--- config.mk ---
export PLATFORM = asap7
export DESIGN_NAME = mb_record_writer
export DESIGN_NICKNAME = d
export VERILOG_FILES = /design/src/rtl/mb_record_writer.sv
export SDC_FILE = /design/constraint.sdc
export NUM_CORES = 2
export LEC_CHECK = 0
export BUFFER_PORTS_ARGS = -buffer_cell BUFx2_ASAP7_75t_R
export CAP_MARGIN = 20
export CORE_AREA = 1 1 55.1 55.3
export CORNER = BC
export CTS_BUF_LIST = BUFx2_ASAP7_75t_R
export DETAILED_ROUTE_END_ITERATION = 16
export DIE_AREA = 0 0 56.1 56.3
export PLACE_DENSITY_LB_ADDON = 0.05
export SETUP_SLACK_MARGIN = 2.0
export SLEW_MARGIN = 20
export SYNTH_ARGS = -nofsm -noshare
export SYNTH_HDL_FRONTEND = slang
export SYNTH_SLANG_ARGS = --single-unit
--- constraint.sdc ---
# times in ps, capacitances in fF
create_clock -name clk -period 265 [get_ports clk]
set_clock_uncertainty 20 [all_clocks]
set_input_delay 26.5 -clock clk [delete_from_list [all_inputs] [get_ports clk]]
set_output_delay 26.5 -clock clk [all_outputs]
set_load 5 [all_outputs]
--- src/rtl/mb_record_writer.sv ---
// mb_record_writer: drains the macroblock encoder output FIFO (7 wide beats
// per macroblock), re-emits every beat as a low word then a high word on a
// valid/ready stream, marks macroblock/frame ends and accumulates per-frame
// skip count and maximum edge from the metadata beat.
module mb_record_writer #(
  parameter int IN_W         = 1024,
  parameter int OUT_W        = 512,
  parameter int BEATS_PER_MB = 7
) (
  input  logic               clk,
  input  logic               rst,
  input  logic               start,
  input  logic [19:0]        mb_total,
  input  logic               fifo_empty,
  output logic               fifo_rd,
  input  logic [IN_W-1:0]    fifo_dout,
  output logic               m_valid,
  input  logic               m_ready,
  output logic [OUT_W-1:0]   m_data,
  output logic               m_mb_last,
  output logic               m_last,
  output logic               busy,
  output logic               done,
  output logic [19:0]        mb_count,
  output logic [19:0]        skip_count,
  output logic [31:0]        frame_max_edge
);

  localparam int BEAT_W   = $clog2(BEATS_PER_MB);
  // Metadata beat fields used for statistics.
  localparam int SKIP_BIT = 904;
  localparam int EDGE_LSB = 928;

  typedef enum logic [2:0] {S_IDLE, S_RD, S_CAP, S_LO, S_HI, S_DONE} state_t;

  state_t              state_q, state_d;
  logic [19:0]         mb_total_q;
  logic [BEAT_W-1:0]   beat;
  logic [IN_W-1:0]     hold;
  logic                last_beat, last_mb;
  logic [31:0]         meta_edge;

  assign last_beat = (beat == BEAT_W'(BEATS_PER_MB - 1));
  assign last_mb   = (mb_count == mb_total_q - 20'd1);
  assign meta_edge = hold[EDGE_LSB +: 32];

  // State register, hold register, beat counter and frame statistics.
  always_ff @(posedge clk) begin
    if (rst) begin
      state_q        <= S_IDLE;
      mb_total_q     <= '0;
      beat           <= '0;
      hold           <= '0;
      mb_count       <= '0;
      skip_count     <= '0;
      frame_max_edge <= '0;
    end else begin
      state_q <= state_d;
      case (state_q)
        S_IDLE: if (start) begin
          mb_total_q     <= mb_total;
          beat           <= '0;
          mb_count       <= '0;
          skip_count     <= '0;
          frame_max_edge <= '0;
        end
        S_CAP: hold <= fifo_dout;
        S_HI: if (m_ready) begin
          if (last_beat) begin
            beat     <= '0;
            mb_count <= mb_count + 20'd1;
            if (hold[SKIP_BIT]) skip_count <= skip_count + 20'd1;
            if (meta_edge > frame_max_edge) frame_max_edge <= meta_edge;
          end else begin
            beat <= beat + BEAT_W'(1);
          end
        end
        default: ;
      endcase
    end
  end

  // Next state and all stream/FIFO strobes, decoded from the state register.
  always_comb begin
    state_d   = state_q;
    fifo_rd   = 1'b0;
    m_valid   = 1'b0;
    m_data    = '0;
    m_mb_last = 1'b0;
    m_last    = 1'b0;
    busy      = (state_q != S_IDLE);
    done      = 1'b0;
    case (state_q)
      S_IDLE: if (start) state_d = (mb_total == 20'd0) ? S_DONE : S_RD;
      S_RD: begin
        fifo_rd = !fifo_empty;
        if (!fifo_empty) state_d = S_CAP;
      end
      S_CAP: state_d = S_LO;
      S_LO: begin
        m_valid = 1'b1;
        m_data  = hold[OUT_W-1:0];
        if (m_ready) state_d = S_HI;
      end
      S_HI: begin
        m_valid   = 1'b1;
        m_data    = hold[IN_W-1:OUT_W];
        m_mb_last = last_beat;
        m_last    = last_beat && last_mb;
        if (m_ready) state_d = (last_beat && last_mb) ? S_DONE : S_RD;
      end
      S_DONE: begin
        done    = 1'b1;
        state_d = S_IDLE;
      end
      default: state_d = S_IDLE;
    endcase
  end

endmodule

# Yosys cells after proc, flatten, opt, wreduce, memory -nomap -nowiden
# Index checks and enable logic that the tools add are counted.
dict set report op_classes {
  mux 30
  reduce_logical 13
  addsub 4
  n_eq_ne 14
  n_lt_le_gt_ge 1
}
# cell n
set ops {}
lappend ops {{one-hot mux 512 bit (2 select lines)} 1}
lappend ops {{2-to-1 mux 32 bit} 4}
lappend ops {{2-to-1 mux 20 bit} 6}
lappend ops {{one-hot mux 20 bit (2 select lines)} 2}
lappend ops {{one-hot mux 32 bit (2 select lines)} 1}
lappend ops {{adder 20 x 1 -> 20 bit, second input constant} 2}
lappend ops {{greater-than comparator 32 bit} 1}
lappend ops {{2-to-1 mux 3 bit} 9}
lappend ops {{equality test 20 bit} 1}
lappend ops {{zero test 20 bit} 1}
lappend ops {{subtractor 20 x 1 -> 20 bit, second input constant} 1}
lappend ops {{one-hot mux 3 bit (5 select lines)} 1}
lappend ops {{inequality test 2 bit, second input constant} 7}
lappend ops {{AND reduction 5 bit} 2}
lappend ops {{equality test 3 bit, second input constant} 3}
lappend ops {{AND reduction 4 bit} 2}
lappend ops {{equality test 3 x 2 -> 1 bit, second input constant} 2}
lappend ops {{one-hot mux 3 bit (2 select lines)} 1}
lappend ops {{2-to-1 mux 1 bit} 5}
lappend ops {{adder 3 x 1 -> 3 bit, second input constant} 1}
lappend ops {{equality test 3 x 1 -> 1 bit, second input constant} 1}
lappend ops {{zero test 3 bit} 1}
lappend ops {{AND reduction 3 bit} 1}
lappend ops {{nonzero test 3 bit} 1}
lappend ops {{other kinds (5)} 5}
dict set report totals {
  elab_cells 69
  in_bits 1049
  regBits 1122
  output_inout_bits 590
}

# Longest topological paths before layout
dict set report depth {
  depth_word 6
  depth_mapped 11
  ltp_nobuf 8
}

# Worst setup path after synthesis
# Ideal clock, no wire load.
dict set report synth_timing {
  path_type {register -> register}
  from {register mb_total_q[0]}
  to {register state_q[2]}
  stages_incl_launch_ff 10
  n_path_buf 1
  arrival_ps 258.5
  setup_ps 15.2
  required_ps 229.8
  period_less_slack_ps 293.7
  slack_ps -28.7
  cell_sequence {DFFHQNx1 -> BUFx6f -> AND3x4 -> AND5x2 -> AND4x2 -> AND3x2 -> XNOR2x1 -> AND5x1 -> OA21x2 -> OA211x2}
}
dict set report synth_between {
  elab_chain_len 6
}
# item line
set synth_rtl {}
lappend synth_rtl {{start: declaration} 37} ;# logic [19:0] mb_total_q;
lappend synth_rtl {{start signal: assignment} 61} ;# mb_total_q <= mb_total;
lappend synth_rtl {{subtractor 20 x 1 -> 20 bit} 44} ;# assign last_mb = (mb_count == mb_total_q - 20'd1);
lappend synth_rtl {{equality test 20 bit} 44}
lappend synth_rtl {{logical AND 1 bit} 110} ;# if (m_ready) state_d = (last_beat && last_mb) ? S_DONE : S_RD;
lappend synth_rtl {{2-to-1 mux 3 bit (2 in series)} 110}
lappend synth_rtl {{one-hot mux 3 bit (5 select lines)} 93} ;# case (state_q)
lappend synth_rtl {{end signal: assignment} 58} ;# state_q <= state_d;
lappend synth_rtl {{end: declaration} 36} ;# state_t state_q, state_d;
# Every way passes these cells. The select of a mux whose other input is x is not followed.
# A chain may end at the register's enable or synchronous reset.

# Final worst setup path
dict set report layout_timing {
  from {register mb_total_q[1]}
  to {output m_last}
}
dict set report layout_between {
  elab_chain_len 4
}
# item line
set layout_rtl {}
lappend layout_rtl {{subtractor 20 x 1 -> 20 bit} 44}
lappend layout_rtl {{equality test 20 bit} 44}
lappend layout_rtl {{logical AND 1 bit} 109} ;# m_last = last_beat && last_mb;
lappend layout_rtl {{2-to-1 mux 1 bit} 93}
lappend layout_rtl {{end: declaration} 21} ;# output logic m_last,
# Every way passes these cells.

==> flow_summary.json <==
{
  "critPathMaxFanout": 4,
  "clockBufferDepth": 4,
  "fmax_mhz": 2390,
  "cts-root-buf": "BUFx2",
  "hold_viol_final": 1047,
  "gp_congestion": 0.590,
  "post-place-cells": 6941,
  "ys_seq_elements": 1122,
  "hp-class": "input pin to flop",
  "insertedDiodeCount": 0,
  "boundaryPins": 1639,
  "violations": "negative hold slack, negative setup slack",
  "initial_core_util_pct": 24.0,
  "cts_inserted_buffers": 217,
  "dieArea_um2": 3160,
  "final_net_count": 11200,
  "syn-num-nets": 5759,
  "core_area_um2": 2920,
  "grt_pass1_vias": 59700,
  "synthFlopType": "DFFHQNx1",
  "gr-total-overflow": 0,
  "tightest_slew_ps": 224,
  "postLayoutCoreUtil_pct": 41.1,
  "critPathLaunchType": "flop",
  "dp_hpwl_um": 24700,
  "drc": 0,
  "ys_top_cells_by_area": "DFFHQNx1 47%, OA211x2 18%, NAND2x1 13%, OAI22x1 11%, BUFx2 5.1%",
  "synthCells": 4710,
  "synth_cell_types": 41,
  "clk_pin_slew_worst_paths_ps": 18,
  "syn_area_um2": 702,
  "h-tree-depth": 4,
  "endpoint_kind": "primary output",
  "rsz0062_at_grt": "yes",
  "ant_nets": 0,
  "yosys.area.top_type": "DFFHQNx1",
  "clk_latency_ps": 120,
  "vias": 73900,
  "slew_viol_final": 0,
  "grt_start_max_net_pins": 131,
  "setup_violations": 664,
  "drt-wirelength-per-cell_um": 3.09,
  "grt_pass1_wl_um": 43200,
  "cts_tree": "done",
  "layout-drive-gt1-share_pct": 71.3,
  "fin_ws_ps": -154,
  "area_delta_synth_final_pct": 70.9,
  "rows": 200,
  "post-route-min-period_ps": 419,
  "p_per_area_nw_per_um2": 20100,
  "p_leak_uw": 0.877,
  "seq_area_frac_synth_pct": 46.6,
  "yosysWarningCount": 1,
  "run_status": "complete, but fails checks",
  "grt_util_all_layers_pct": 11.7,
  "n_fill_cell": 15400,
  "worstRegToRegCells": 11,
  "synth_most_common_cell": "DFFHQNx1",
  "die_w_um": 56.1,
  "slew_headroom_pct": 30.1,
  "synth_common_cells": "1122 x DFFHQNx1, 1064 x NAND2x1, 1057 x OA211x2",
  "peakVddDrop_v": 0.00633,
  "cap_violations": 0,
  "criticalPathCategory": "flop to primary output",
  "drt-pass1-iter-count": 6,
  "synth_top_cell_area_share_pct": 46.6,
  "worstPathRequired_ps": 219,
  "fin_crit_sh_pct": 158,
  "cts_sinks": 1122,
  "holdWs_ps": -69.2,
  "port_buffers": 1638,
  "arrival_ps": 373,
  "vias_per_cell": 6.80,
  "instances_no_fill": 10900,
  "whs_path_depth": 3,
  "synthArstFlopShare_pct": 0,
  "drtIter0Drc": 1216,
  "die_h_um": 56.3,
  "synth_area_per_cell_um2": 0.149,
  "wl_um": 33600
}
## kinds of logic (layout without fill, tap and decap cells)
group                      count (synthesis)  after routing  synth area share, %
xor gates and xnor gates                  59             59                 1.36
adders and majority gates                  4              4               0.0748
and+or+nand+nor                         1245           1247                 15.8
AOI/OAI and AO/OA                       1672           1672                 30.1
DFF                                     1122           1122                 46.6
buffers and inverters                    608           6157                 6.03
## per-stage QoR
stage | hold WS (ps) | area, um2 | setup WS, ps | total power [uW] | setup TNS [ps]
final | -69.2 | 1200 | -154 | 24100 | -59395
after global routing | -94.0 | 1200 | -187 | 24900 | -84789
after CTS | -113 | 1060 | -178 | 23200 | -71082
after detailed placement | 14.4 | 856 | -38.6 | 17600 | -12547
after global placement | 14.1 | 856 | -39.5 | 17600 | -12701
after floorplan | 13.4 | 702 | -22.9 | 15700 | -614
## what timing repair did
item | CTS | global route
endpoints found under the setup margin | 1258 | 1478
pin swaps | 319 | 206
hold buffers | 1506 | 1812
hold endpoints to repair | 1122 | 1122
setup buffers | 158 | 56
gates resized for setup | 1286 | 203
gates cloned | 68 | 18
## power breakdown
part | total [uW] | switching (uW) | internal [uW]
sequential | 9930 | 1180 | 8740
combinational | 9920 | 4370 | 5550
clock | 4250 | 2620 | 1630
## per-layer routing
metal	routed length [um]	part of all wire (%)	track usage (%)	up-vias
M1	-	-	-	28000
M2	12400	37	24.3	40100
M3	14800	44	20.9	4393
M4	3970	12	7.02	1351
M5	2310	6.9	5.84	26
M6	2	0.0060	0.121	12
M7	0	0	0	-
## area by class of cell
cell class	count	area, um2	share of cell area, %
well taps	602	17.6	1.46
flip-flops and latches	1122	327	27.3
inverters	100	5.41	0.451
multi-input cells	2982	333	27.8
repair buffers	5695	490	40.8
clock inverters	38	2.33	0.194
clock buffers	324	23.6	1.97
## sequential cells by signal, summed over array words and instances, names as in the netlist
register	cells
mb_total_q	20
skip_count	20
frame_max_edge	32
hold	1024
state_q	3
beat	3
mb_count	20
## critical path: stages (launching register included)
cell,delay [ps]
DFFHQNx1,43
AND3x4,24
AND5x2,34
AND4x2,32
AND5x2,26
XNOR2x1,16
AND5x1,27
OA21x2,25
BUFx6f,19
## final timing paths
check / endpoint / start / slack (ps)
max: m_last / mb_total_q[1]$_SDFFE_PP0P_ / -154
min: mb_total_q[1]$_SDFFE_PP0P_ / mb_total[1] / -69
max reg2reg: skip_count[19]$_SDFFE_PP0P_ / state_q[2]$_SDFFE_PP0P_ / -45
min reg2reg: frame_max_edge[5]$_SDFFE_PP0P_ / hold[933]$_SDFFE_PP0P_ / 22
## cell usage in the layout, fill, tap and decap left out, types with 25 or more instances in the layout
master	count
BUFx6f	311
INVx2	77
XNOR2x2	35
DFFHQNx1	1115
OA211x2	1057
AND3x1	34
OR3x1	25
NAND2x1	1062
OAI22x1	551
BUFx2	4699
BUFx12f	200
BUFx3	786
INVx1	43
No activity file was read; power rests on OpenSTA's default activity.
